$ cat src/rtl/audio_pkg.sv
// audio_pkg: shared state encoding, default sample width and address helper
// for the clip record/playback datapath.
package audio_pkg;

    typedef enum logic [1:0] {
        ST_IDLE   = 2'b00,
        ST_RECORD = 2'b01,
        ST_PLAY   = 2'b10,
        ST_DRAIN  = 2'b11
    } state_t;

    localparam int SAMPLE_W_DEFAULT = 16;

    // Address is {clip, ptr}; the pointer never carries into the clip field.
    function automatic logic [31:0] compose_addr(input logic [31:0] clip, input logic [31:0] ptr,
                                                 input int ptr_w);
        return (clip << ptr_w) | ptr;
    endfunction

endpackage

$ cat src/rtl/clip_len_table.sv
// clip_len_table: per-clip recorded length register file, one write port and
// two asynchronous read ports.
module clip_len_table #(
    parameter int NUM_CLIPS = 4,
    parameter int CLIP_W    = 2,
    parameter int LEN_W     = 11
) (
    input  logic              clock_i,
    input  logic              reset_ni,
    input  logic              we,
    input  logic [CLIP_W-1:0] waddr,
    input  logic [LEN_W-1:0]  wdata,
    input  logic [CLIP_W-1:0] raddr_a,
    input  logic [CLIP_W-1:0] raddr_b,
    output logic [LEN_W-1:0]  rdata_a,
    output logic [LEN_W-1:0]  rdata_b
);

    logic [LEN_W-1:0] len [NUM_CLIPS];

    always_ff @(posedge clock_i or negedge reset_ni) begin
        if (!reset_ni) begin
            for (int i = 0; i < NUM_CLIPS; i++) len[i] <= '0;
        end else if (we) begin
            len[waddr] <= wdata;
        end
    end

    assign rdata_a = len[raddr_a];
    assign rdata_b = len[raddr_b];

endmodule

$ cat src/rtl/clip_sequencer.sv
// clip_sequencer: multi-clip record/playback controller driving a single-port
// sample RAM through a req/ack handshake, with loop, stop and overrun detection.
module clip_sequencer
    import audio_pkg::*;
#(
    parameter int SAMPLE_W   = SAMPLE_W_DEFAULT,
    parameter int NUM_CLIPS  = 4,
    parameter int CLIP_DEPTH = 1024,
    parameter int CLIP_W     = $clog2(NUM_CLIPS),
    parameter int PTR_W      = $clog2(CLIP_DEPTH)
) (
    input  logic                    clock_i,
    input  logic                    reset_ni,
    input  logic                    play_i,
    input  logic                    record_i,
    input  logic                    stop_i,
    input  logic                    loop_i,
    input  logic [CLIP_W-1:0]       play_clip_i,
    input  logic [CLIP_W-1:0]       record_clip_i,
    input  logic                    sample_tick_i,
    input  logic [SAMPLE_W-1:0]     mic_sample_i,
    output logic                    mem_req_o,
    output logic                    mem_we_o,
    output logic [CLIP_W+PTR_W-1:0] mem_addr_o,
    output logic [SAMPLE_W-1:0]     mem_wdata_o,
    input  logic                    mem_ack_i,
    input  logic [SAMPLE_W-1:0]     mem_rdata_i,
    output logic [SAMPLE_W-1:0]     spk_sample_o,
    output logic                    spk_valid_o,
    output logic [CLIP_W-1:0]       active_clip_o,
    output logic [1:0]              state_o,
    output logic                    overrun_o,
    output logic                    empty_err_o
);

    localparam int ADDR_W = CLIP_W + PTR_W;
    localparam int LEN_W  = PTR_W + 1;

    state_t              state_q, state_d;
    logic [PTR_W-1:0]    ptr_q, ptr_d;
    logic [CLIP_W-1:0]   clip_q, clip_d;
    logic                req_q, req_d, we_q, we_d;
    logic [ADDR_W-1:0]   addr_q, addr_d;
    logic [SAMPLE_W-1:0] wdata_q, wdata_d, spk_q, spk_d;
    logic                spk_valid_q, spk_valid_d, overrun_q, overrun_d, empty_q, empty_d;
    logic                len_we;
    logic [CLIP_W-1:0]   len_waddr;
    logic [LEN_W-1:0]    len_wdata, len_play, len_active, ptr_next;
    logic                ack, busy;

    clip_len_table #(.NUM_CLIPS(NUM_CLIPS), .CLIP_W(CLIP_W), .LEN_W(LEN_W)) u_len (
        .clock_i (clock_i),
        .reset_ni(reset_ni),
        .we      (len_we),
        .waddr   (len_waddr),
        .wdata   (len_wdata),
        .raddr_a (play_clip_i),
        .raddr_b (clip_q),
        .rdata_a (len_play),
        .rdata_b (len_active)
    );

    assign ack      = req_q && mem_ack_i;
    assign busy     = state_q == ST_RECORD || state_q == ST_PLAY;
    assign ptr_next = LEN_W'(ptr_q) + LEN_W'(1);

    always_ff @(posedge clock_i or negedge reset_ni) begin
        if (!reset_ni) begin
            state_q     <= ST_IDLE;
            ptr_q       <= '0;
            clip_q      <= '0;
            req_q       <= 1'b0;
            we_q        <= 1'b0;
            addr_q      <= '0;
            wdata_q     <= '0;
            spk_q       <= '0;
            spk_valid_q <= 1'b0;
            overrun_q   <= 1'b0;
            empty_q     <= 1'b0;
        end else begin
            state_q     <= state_d;
            ptr_q       <= ptr_d;
            clip_q      <= clip_d;
            req_q       <= req_d;
            we_q        <= we_d;
            addr_q      <= addr_d;
            wdata_q     <= wdata_d;
            spk_q       <= spk_d;
            spk_valid_q <= spk_valid_d;
            overrun_q   <= overrun_d;
            empty_q     <= empty_d;
        end
    end

    always_comb begin
        state_d     = state_q;
        ptr_d       = ptr_q;
        clip_d      = clip_q;
        req_d       = req_q;
        we_d        = we_q;
        addr_d      = addr_q;
        wdata_d     = wdata_q;
        spk_d       = spk_q;
        spk_valid_d = 1'b0;
        overrun_d   = overrun_q;
        empty_d     = 1'b0;
        len_we      = 1'b0;
        len_waddr   = clip_q;
        len_wdata   = ptr_next;
        // A completing access always lands its side effect, whatever the state does next.
        if (ack) begin
            req_d = 1'b0;
            if (we_q) len_we = 1'b1;
            else begin
                spk_d       = mem_rdata_i;
                spk_valid_d = 1'b1;
            end
        end
        if (state_q == ST_IDLE) begin
            if (record_i) begin
                state_d   = ST_RECORD;
                ptr_d     = '0;
                clip_d    = record_clip_i;
                len_we    = 1'b1;
                len_waddr = record_clip_i;
                len_wdata = '0;
            end else if (play_i) begin
                if (len_play != '0) begin
                    state_d = ST_PLAY;
                    ptr_d   = '0;
                    clip_d  = play_clip_i;
                end else empty_d = 1'b1;
            end
        end else if (busy) begin
            if (sample_tick_i && req_q) overrun_d = 1'b1;
            else if (sample_tick_i && !stop_i) begin
                req_d  = 1'b1;
                we_d   = state_q == ST_RECORD;
                addr_d = ADDR_W'(compose_addr(32'(clip_q), 32'(ptr_q), PTR_W));
                if (state_q == ST_RECORD) wdata_d = mic_sample_i;
            end
            if (ack) begin
                ptr_d = ptr_q + PTR_W'(1);
                if (state_q == ST_RECORD && ptr_next[PTR_W]) state_d = ST_IDLE;
                if (state_q == ST_PLAY && ptr_next == len_active) begin
                    ptr_d   = loop_i ? '0 : ptr_d;
                    state_d = loop_i ? ST_PLAY : ST_IDLE;
                end
            end
            if (stop_i) state_d = (req_q && !mem_ack_i) ? ST_DRAIN : ST_IDLE;
        end else if (ack) state_d = ST_IDLE;
    end

    assign mem_req_o     = req_q;
    assign mem_we_o      = we_q;
    assign mem_addr_o    = addr_q;
    assign mem_wdata_o   = wdata_q;
    assign spk_sample_o  = spk_q;
    assign spk_valid_o   = spk_valid_q;
    assign active_clip_o = clip_q;
    assign state_o       = state_q;
    assign overrun_o     = overrun_q;
    assign empty_err_o   = empty_q;

endmodule

$ cat config.mk
export PLATFORM = asap7
export DESIGN_NAME = clip_sequencer
export DESIGN_NICKNAME = d
export VERILOG_FILES = /design/src/rtl/audio_pkg.sv /design/src/rtl/clip_len_table.sv /design/src/rtl/clip_sequencer.sv
export SDC_FILE = /design/constraint.sdc
export NUM_CORES = 1
export LEC_CHECK = 0
export ABC_AREA = 0
export BUFFER_PORTS_ARGS = -buffer_cell BUFx4_ASAP7_75t_R
export CAP_MARGIN = 10
export CORE_UTILIZATION = 58
export CORNER = TC
export CTS_BUF_LIST = BUFx8_ASAP7_75t_R BUFx16f_ASAP7_75t_R
export DETAILED_ROUTE_END_ITERATION = 10
export PLACE_DENSITY = 0.82
export SLEW_MARGIN = 10
export SYNTH_ARGS = -nofsm -noshare
export SYNTH_HDL_FRONTEND = slang
export SYNTH_SLANG_ARGS = --single-unit
$ cat constraint.sdc
# times in ps, capacitances in fF
create_clock -name clock_i -period 490 [get_ports clock_i]
set_input_delay 49 -clock clock_i [delete_from_list [all_inputs] [get_ports clock_i]]
set_output_delay 49 -clock clock_i [all_outputs]
set_load 3 [all_outputs]
==> results.toml, run 1 <==
[routing]
wl_m4_um = 186
drc_errors = 0
vias = 6425
dr_wl_m3_um = 916
first_iter_violations = 200
drt-pass1-iter-count = 4
m2_length_um = 686
avgViaCountPerCell = 7.084
wl_per_cell_um = 2.069
ant_nets = 0
routed_wl_um = 1877

[timing]
maxSlewViolCount = 0
rsz0062_at_grt = "no"
tightest_slew_ps = 190.8
setup-violations-final = 0
relSlewSlack_pct = 40.36
fin_setup_tns_ps = 0
max_freq_mhz = 2279
hold_violations = 0
fin_crit_ps = 438.7
fin_worst_skew_ps = 3.638
finalCritPeriodShare_pct = 89.53

[placement]
finalWeightedCongestion = 0.6096
hpwl_um = 1403
portBuffers = 96

[yosys]
synth_comb_area_leader = "compound AO/OA/AOI/OAI gates"
yosys.cell_types.count = 34
synthTopCellsByArea = "DFFASRHQNx1, OA21x2, NAND2x1"
synth_compound_area_share_pct = 24.07
synth_xor_area_share_pct = 0.9180
syn_inst = 631
yosysWarnings = 1
synth-simple-area-share_pct = 20.56
syn_avg_cell_area_um2 = 0.1384
synthAdderAreaFrac_pct = 0
yosysTopAreaCell = "DFFASRHQNx1"
netlist_area_um2 = 87.35
synth.top_cell.area_share_pct = 46.44
ys_seq_area_share_pct = 46.44
ys_ff_latch = 107

[global_route]
grt_util_all_layers_pct = 11.32
grt_pass1_vias = 5856
grt_pass1_wl_um = 3007
grt_overflow = 0
grt_max_degree = 108

[cells_and_area]
antennaDiodeCount = 0
finish.utilization_pct = 70.74
fin_nets = 858
area_growth_pct = 20.08
drive_above_1_share_pct = 30.97

[worst_setup_path]
path_buf_inv = 0
crit_chain = "OR5x1 > OA21x2 > OAI22x1 > AND5x1 > AND5x1 > AND4x1 > NOR2x2 > AO32x1"
crit_slowest_cell = "DFFASRHQNx1"
critical-path-top-delay-family = "simple AND/OR/NAND/NOR gates"
worstPathRequired_ps = 540
endpoint_kind = "flop"
crit_top_cell = "AND5x1"
start_kind = "flop"
crit_fanout = 11
max_stage_delay_ps = 96
crit_arrival_ps = 489
critPathKind = "flop to flop"

[floorplan]
core_um2 = 148.3
die-area_um2 = 203.7
rows = 45
die_height_um = 14.27
initial_core_util_pct = 58.91
ioPinCount = 97
dieWidth_um = 14.27

[power]
p_int_uw = 883.4
p_sw_uw = 557.9
p_seq_share_pct = 34.6
powerDensity_nw_per_um2 = 13740
comb_power_share_pct = 54.5
p_leak_uw = 0.07324
ir_drop_mv = 3.188
power_switching_share_pct = 38.70
clkPwrFrac_pct = 11.0

[clock_network]
clock_latency_ps = 56
clockBufferDepth = 2
cts_tree = "built"
clk_pin_slew_ps = 19
cts_resized = 0
hold_buffers = 0
htreeDepth = 3
cts-buffers-inserted = 9
cts_setup_buffers = 0
numClockSinks = 107
cts_root_buf = "BUFx8"

[flow_run]
cap_violations = 0

[hold_path]
worstHoldPathType = "input port to asynchronous set/reset pin"

[outcome]
status = "finished clean"
-- sequential cells by signal (all words and copies together) (netlist names) --
name,cells
u_len.len,44
mem_wdata_o,16
spk_sample_o,16
mem_addr_o,12
ptr_q,10
active_clip_o,2
state_o,2
empty_err_o,1
mem_req_o,1
mem_we_o,1
overrun_o,1
spk_valid_o,1
-- Yosys cell counts --
cell	n
AND4x1	11
AO211x2	2
BUFx4f	2
AND3x1	17
NOR2x1	34
DFFASRHQNx1	107
OA31x2	1
BUFx6f	2
OR3x1	13
NOR3x1	4
AND5x1	11
TIEHIx1	1
BUFx2	31
INVx2	1
AO22x1	4
INVx1	86
OR4x1	9
OR5x1	1
AOI211x1	5
OAI22x1	2
AO222x2	1
AND2x2	21
OAI21x1	8
AO21x1	66
BUFx3	4
NAND2x1	67
OR2x2	5
AOI21x1	7
XNOR2x2	5
NOR2x2	1
OA211x2	26
AO32x1	2
AO221x1	3
OA21x2	71
-- placed cells by master, fill, tap and decap left out, types with 13 or more instances in the layout --
cell,n
TIEHIx1,107
AND3x1,17
NOR2x1,34
OR3x1,13
OA21x2,71
INVx1,86
AO21x1,66
NAND2x1,67
OA211x2,26
AND2x2,21
BUFx4,96
DFFASRHQNx1,107
-- path summary, 6_finish.rpt --
check                                      from               end  slack (ps)  depth (start not counted)
min in group clock_i            mem_rdata_i[11]  spk_sample_o[11]          20                          2
worst max register to register         ptr_q[1]          ptr_q[8]          51                          8
worst max-delay path                   ptr_q[1]          ptr_q[8]          51                          8
worst min-delay path                   reset_ni  spk_sample_o[11]           8                          2
worst min register to register         mem_we_o          mem_we_o          60                          1
max in group asynchronous              reset_ni      u_len.len[7]         402                          3
-- routing by layer --
| layer | up-vias | global-route usage, % | share of wire (%) |
|---|---|---|---|
| M6 | 0 | 0 | 0 |
| M2 | 3497 | 27.42 | 37 |
| M3 | 473 | 21.79 | 49 |
| M7 | - | 0 | 0 |
| M5 | 0 | 4.564 | 4.7 |
| M4 | 68 | 2.008 | 9.9 |
| M1 | 2387 | - | - |
-- layout make-up --
type | count | area [um2]
fillers | 761 | 43.39
flip-flops and latches | 107 | 40.56
multi-input cells | 397 | 39.79
repair buffers | 105 | 11.33
tie cells | 107 | 4.680
inverters | 87 | 3.820
well taps | 90 | 2.624
clock buffers | 10 | 1.750
clock inverters | 4 | 0.3353
-- logic make-up after synthesis --
group | after synthesis
XOR/XNOR | 5
buffers and inverters | 126
AO/OA/AOI/OAI | 198
AND/OR/NAND/NOR | 194
flip-flops | 107
other | 1
-- metrics by stage --
stage / setup slack, ps / hold slack (ps) / instance area, um2 / total power (uW) / std cells
6_report: 51.28 / 7.687 / 104.9 / 1441 / 907
5_1_grt: 42.78 / 6.644 / 104.9 / 1489 / 907
4_1_cts: 58.05 / 19.12 / 103.9 / 1438 / 904
3_5_place_dp: 62.00 / 61.02 / 101.9 / 1281 / 890
3_3_place_gp: 71.49 / 60.91 / 101.9 / 1269 / 890
2_1_floorplan: 112.4 / 27.84 / 91.99 / 1106 / 737
-- power groups by stage --
stage               combinational, uW  sequential [uW]  clock [uW]
floorplan                         624              482           0
global placement                  768              501           0
detailed placement                777              504           0
CTS                               780              498         159
global route                      818              504         167
finish                            785              498         158
Power figures use the tool's default switching activity.
==> inputs of run 2 (changes only) <==
- CTS_CLUSTER_SIZE: not set -> 28
- RECOVER_POWER: not set -> 50
- SKIP_LAST_GASP: not set -> 1
==> run 2 against run 1 <==
Compared with the run above: hold slack worse by 2.2 ps; cell area fell by 0.72%; critical path type unchanged; non-clock buffer count did not move; clock skew hardly changed; final cell count is the same; highest routed layer unchanged.
==> results.toml, run 2 (synthesis gave the netlist of run 1 again) <==
[timing]
hold_violations = 0
fin_worst_skew_ps = 3.637
relSlewSlack_pct = 30.12
rsz0062_at_grt = "no"
finalCritPeriodShare_pct = 89.54
fin_setup_tns_ps = 0
max_freq_mhz = 2279
maxSlewViolCount = 0
tightest_slew_ps = 223.6
hold_ws_ps = 5.517
fin_crit_ps = 438.8
setup-violations-final = 0

[cells_and_area]
largest_reg_flops = 44
fillers = 766
instances_no_fill = 907
largest-register = "u_len.len"
fin_nets = 858
area_growth_pct = 19.21
layout_common_cells = "DFFASRHQNx1, TIEHIx1, BUFx4"
antennaDiodeCount = 0
drive_above_1_share_pct = 30.97

[power]
p_leak_uw = 0.07190
powerDensity_nw_per_um2 = 13820
ir_drop_mv = 3.188

[global_route]
grt_max_degree = 108
grt_pass1_wl_um = 3007
grt_overflow = 0
grt_pass1_vias = 5856
grt_util_all_layers_pct = 11.32

[routing]
routed_wl_um = 1876
wl_per_cell_um = 2.068
drt-pass1-iter-count = 4
m2_length_um = 685
wl_m4_um = 186
dr_wl_m3_um = 916
drc_errors = 0
ant_nets = 0
first_iter_violations = 200
vias = 6423
avgViaCountPerCell = 7.082

[flow_run]
cap_violations = 0

[worst_setup_path]
start_kind = "flop"
endpoint_kind = "flop"
r2r_cells = 8
worstPathRequired_ps = 540
crit_arrival_ps = 489
critPathKind = "flop to flop"
crit_fanout = 11

[floorplan]
initial_core_util_pct = 58.91
dieWidth_um = 14.27
die_height_um = 14.27
ioPinCount = 97
core_um2 = 148.3
die-area_um2 = 203.7
rows = 45

[placement]
placedCellCount = 890
portBuffers = 96
finalWeightedCongestion = 0.6096
hpwl_um = 1403

[outcome]
status = "finished clean"

[clock_network]
clock_latency_ps = 56
cts_tree = "built"
clockBufferDepth = 2
cts_resized = 0
cts_setup_buffers = 0
numClockSinks = 107
cts_root_buf = "BUFx8"
htreeDepth = 3
cts-buffers-inserted = 9
clk_pin_slew_ps = 19

[hold_path]
worstHoldPathType = "input port to asynchronous set/reset pin"
## run 2: changes by cell type in the layout (fill, tap and decap cells not counted)
cell	previous run	this run
BUFx4	96	95
BUFx2	1	4
BUFx24	2	0
## run 2: metrics by stage
| step | cell area [um2] | power, uW | setup slack (ps) | util [%] |
|---|---|---|---|---|
| final | 104.1 | 1439 | 51.25 | 70.23 |
| after global routing | 104.1 | 1487 | 42.78 | 70.23 |
| after CTS | 103.9 | 1438 | 58.05 | 70.10 |
| after detailed placement | 101.9 | 1281 | 62.00 | 68.69 |
| after global placement | 101.9 | 1269 | 71.49 | 68.69 |
| after floorplan | 91.99 | 1106 | 112.4 | - |
## run 2: final cells by class
type / instances / area [um2] / area share [%]
tie: 107 / 4.680 / 4.495
tap: 90 / 2.624 / 2.520
sequential: 107 / 40.56 / 38.95
inverter: 87 / 3.820 / 3.668
clock inverter: 4 / 0.3353 / 0.3220
multi-input combinational: 397 / 39.79 / 38.21
timing repair buffer: 105 / 10.57 / 10.15
clock buffer: 10 / 1.750 / 1.680
## run 2: report_power, final
| group | internal [uW] | switching [uW] | total [uW] |
|---|---|---|---|
| Sequential | 410 | 88.2 | 498 |
| Clock | 73.4 | 84.6 | 158 |
| Combinational | 398 | 385 | 783 |
| Total | 882 | 558 | 1440 |
## run 2: final timing paths
| path | startpoint | end | slack (ps) |
|---|---|---|---|
| worst max-delay path | ptr_q[1] | ptr_q[8] | 51 |
| worst min-delay path | reset_ni | spk_sample_o[11] | 6 |
| worst max register to register | ptr_q[1] | ptr_q[8] | 51 |
| worst min register to register | mem_we_o | mem_we_o | 60 |
| max in group asynchronous | reset_ni | u_len.len[7] | 344 |
| min in group clock_i | mem_rdata_i[11] | spk_sample_o[11] | 20 |
## run 2: routing by layer
metal / share of wire, % / GRT usage, % / up-vias
M4: 9.9 / 2.008 / 68
M7: 0 / 0 / -
M1: - / - / 2387
M6: 0 / 0 / 0
M3: 49 / 21.79 / 471
M2: 37 / 27.42 / 3497
M5: 4.7 / 4.564 / 0
## run 2: critical path: stages, from the launching register on
cell and delay [ps]:
DFFASRHQNx1 96, OR5x1 63, OA21x2 34, OAI22x1 16
AND5x1 43, AND5x1 45, AND4x1 62, NOR2x2 31
AO32x1 38
## run 2: timing repair
action	4_1_cts	5_1_grt
hold buffers	0	1
setup endpoints to repair	0	0
hold endpoints to repair	0	10
==> inputs of run 3 (changes only) <==
- PLACE_DENSITY: 0.82 -> not set
- PLACE_DENSITY_LB_ADDON: not set -> 0.08
==> run 3 against run 2 <==
Compared with the run above: final cell count is 0.11% higher; sequential cell count stayed put; register-to-register slack better by 4 ps; clock-buffer cell count stayed put; non-clock buffer count stayed put; first-iteration DRC count is 25% higher; critical path depth stayed put; clock power hardly changed.
==> results.toml, run 3 (synthesis gave the netlist of run 1 again) <==
[routing]
routed_wl_um = 1860
m2_length_um = 697
drt-pass1-iter-count = 4
ant_nets = 0
dr_wl_m3_um = 900
avgViaCountPerCell = 7.025
vias = 6379
drc_errors = 0
wl_per_cell_um = 2.048
first_iter_violations = 250
wl_m4_um = 178

[placement]
pre_cts_ws_ps = 64.15
portBuffers = 96
hpwl_um = 1402
finalWeightedCongestion = 0.6164
placedCellCount = 890

[timing]
max_freq_mhz = 2301
worst_slack_ps = 55.46
relSlewSlack_pct = 28.37
rsz0062_at_grt = "no"
hold_violations = 0
fin_setup_tns_ps = 0
setup-violations-final = 0
maxSlewViolCount = 0
tightest_slew_ps = 229.2
fin_worst_skew_ps = 4.725
finalCritPeriodShare_pct = 88.68
hold_ws_ps = 7.158
fin_crit_ps = 434.5

[cells_and_area]
fin_nets = 858
layout_common_cells = "DFFASRHQNx1, TIEHIx1, BUFx4"
drive_above_1_share_pct = 31.05
largest_reg_flops = 44
area_growth_pct = 19.23
instances_no_fill = 908
largest-register = "u_len.len"
antennaDiodeCount = 0

[worst_setup_path]
crit_slowest_cell = "DFFASRHQNx1"
path_buf_inv = 0
critPathKind = "flop to flop"
crit_fanout = 11
crit_top_cell = "AND5x1"
crit_chain = "OR5x1 > OA21x2 > OAI22x1 > AND5x1 > AND5x1 > AND4x1 > NOR2x2 > AO32x1"
worstPathRequired_ps = 540
start_kind = "flop"
max_stage_delay_ps = 96
crit_arrival_ps = 484
r2r_slack_ps = 55
critical-path-top-delay-family = "simple AND/OR/NAND/NOR gates"
endpoint_kind = "flop"

[floorplan]
ioPinCount = 97
dieWidth_um = 14.27
die_height_um = 14.27
die-area_um2 = 203.7
initial_core_util_pct = 58.91
core_um2 = 148.3
rows = 45

[clock_network]
cts_root_buf = "BUFx8"
cts_tree = "built"
clock_latency_ps = 57
clk_pin_slew_ps = 21
clockBufferDepth = 2
numClockSinks = 107
htreeDepth = 3
cts_resized = 0
cts-buffers-inserted = 9

[global_route]
grt_max_degree = 108
grt_util_all_layers_pct = 11.25
grt_pass1_vias = 5795
grt_overflow = 0
grt_pass1_wl_um = 2982

[power]
total_power_uw = 1436
ir_drop_mv = 3.363
p_leak_uw = 0.07187
powerDensity_nw_per_um2 = 13790

[flow_run]
cap_violations = 0

[hold_path]
worstHoldPathType = "input port to asynchronous set/reset pin"

[outcome]
status = "finished clean"
run 3: path summary, 6_finish.rpt:
| check | from | endpoint | depth (start not counted) |
|---|---|---|---|
| max | ptr_q[1] | ptr_q[8] | 8 |
| min | reset_ni | u_len.len[43] | 2 |
| max reg2reg | ptr_q[1] | ptr_q[8] | 8 |
| min reg2reg | mem_we_o | mem_we_o | 1 |
| max in group asynchronous | reset_ni | mem_wdata_o[0] | 3 |
| min in group clock_i | mem_rdata_i[7] | spk_sample_o[7] | 2 |
run 3: repair_timing:
| action | CTS | global route |
|---|---|---|
| setup buffers | 0 | 0 |
| hold buffers | 0 | 1 |
| hold endpoints to repair | 0 | 13 |
run 3: per-stage QoR:
stage / instance area [um2] / util [%]
detailed placement: 101.9 / 68.69
CTS: 104.0 / 70.11
global route: 104.1 / 70.24
floorplan: 91.99 / -
finish: 104.1 / 70.24
global placement: 101.9 / 68.69
run 3: metal layers:
| layer | global-route usage [%] | vias up | part of all wire [%] |
|---|---|---|---|
| M7 | 0 | - | 0 |
| M6 | 0 | 0 | 0 |
| M5 | 4.384 | 0 | 4.5 |
| M4 | 2.141 | 73 | 9.6 |
| M3 | 21.83 | 453 | 48 |
| M2 | 26.99 | 3465 | 37 |
| M1 | - | 2388 | - |
run 3: layout make-up:
cell class | count | area [um2]
Clock buffer | 10 | 1.750
Tap cell | 90 | 2.624
Timing Repair Buffer | 105 | 10.57
Inverter | 87 | 3.820
Clock inverter | 5 | 0.3499
Fill cell | 789 | 44.13
Multi-Input combinational cell | 397 | 39.79
Tie cell | 107 | 4.680
Sequential cell | 107 | 40.56
run 3: report_power, final:
| part | internal (uW) | leakage (uW) | switching (uW) |
|---|---|---|---|
| clock network | 73.1 | 0.00275 | 83.7 |
| logic | 398 | 0.0505 | 384 |
| registers | 410 | 0.0186 | 86.9 |
| total | 881 | 0.0719 | 554 |
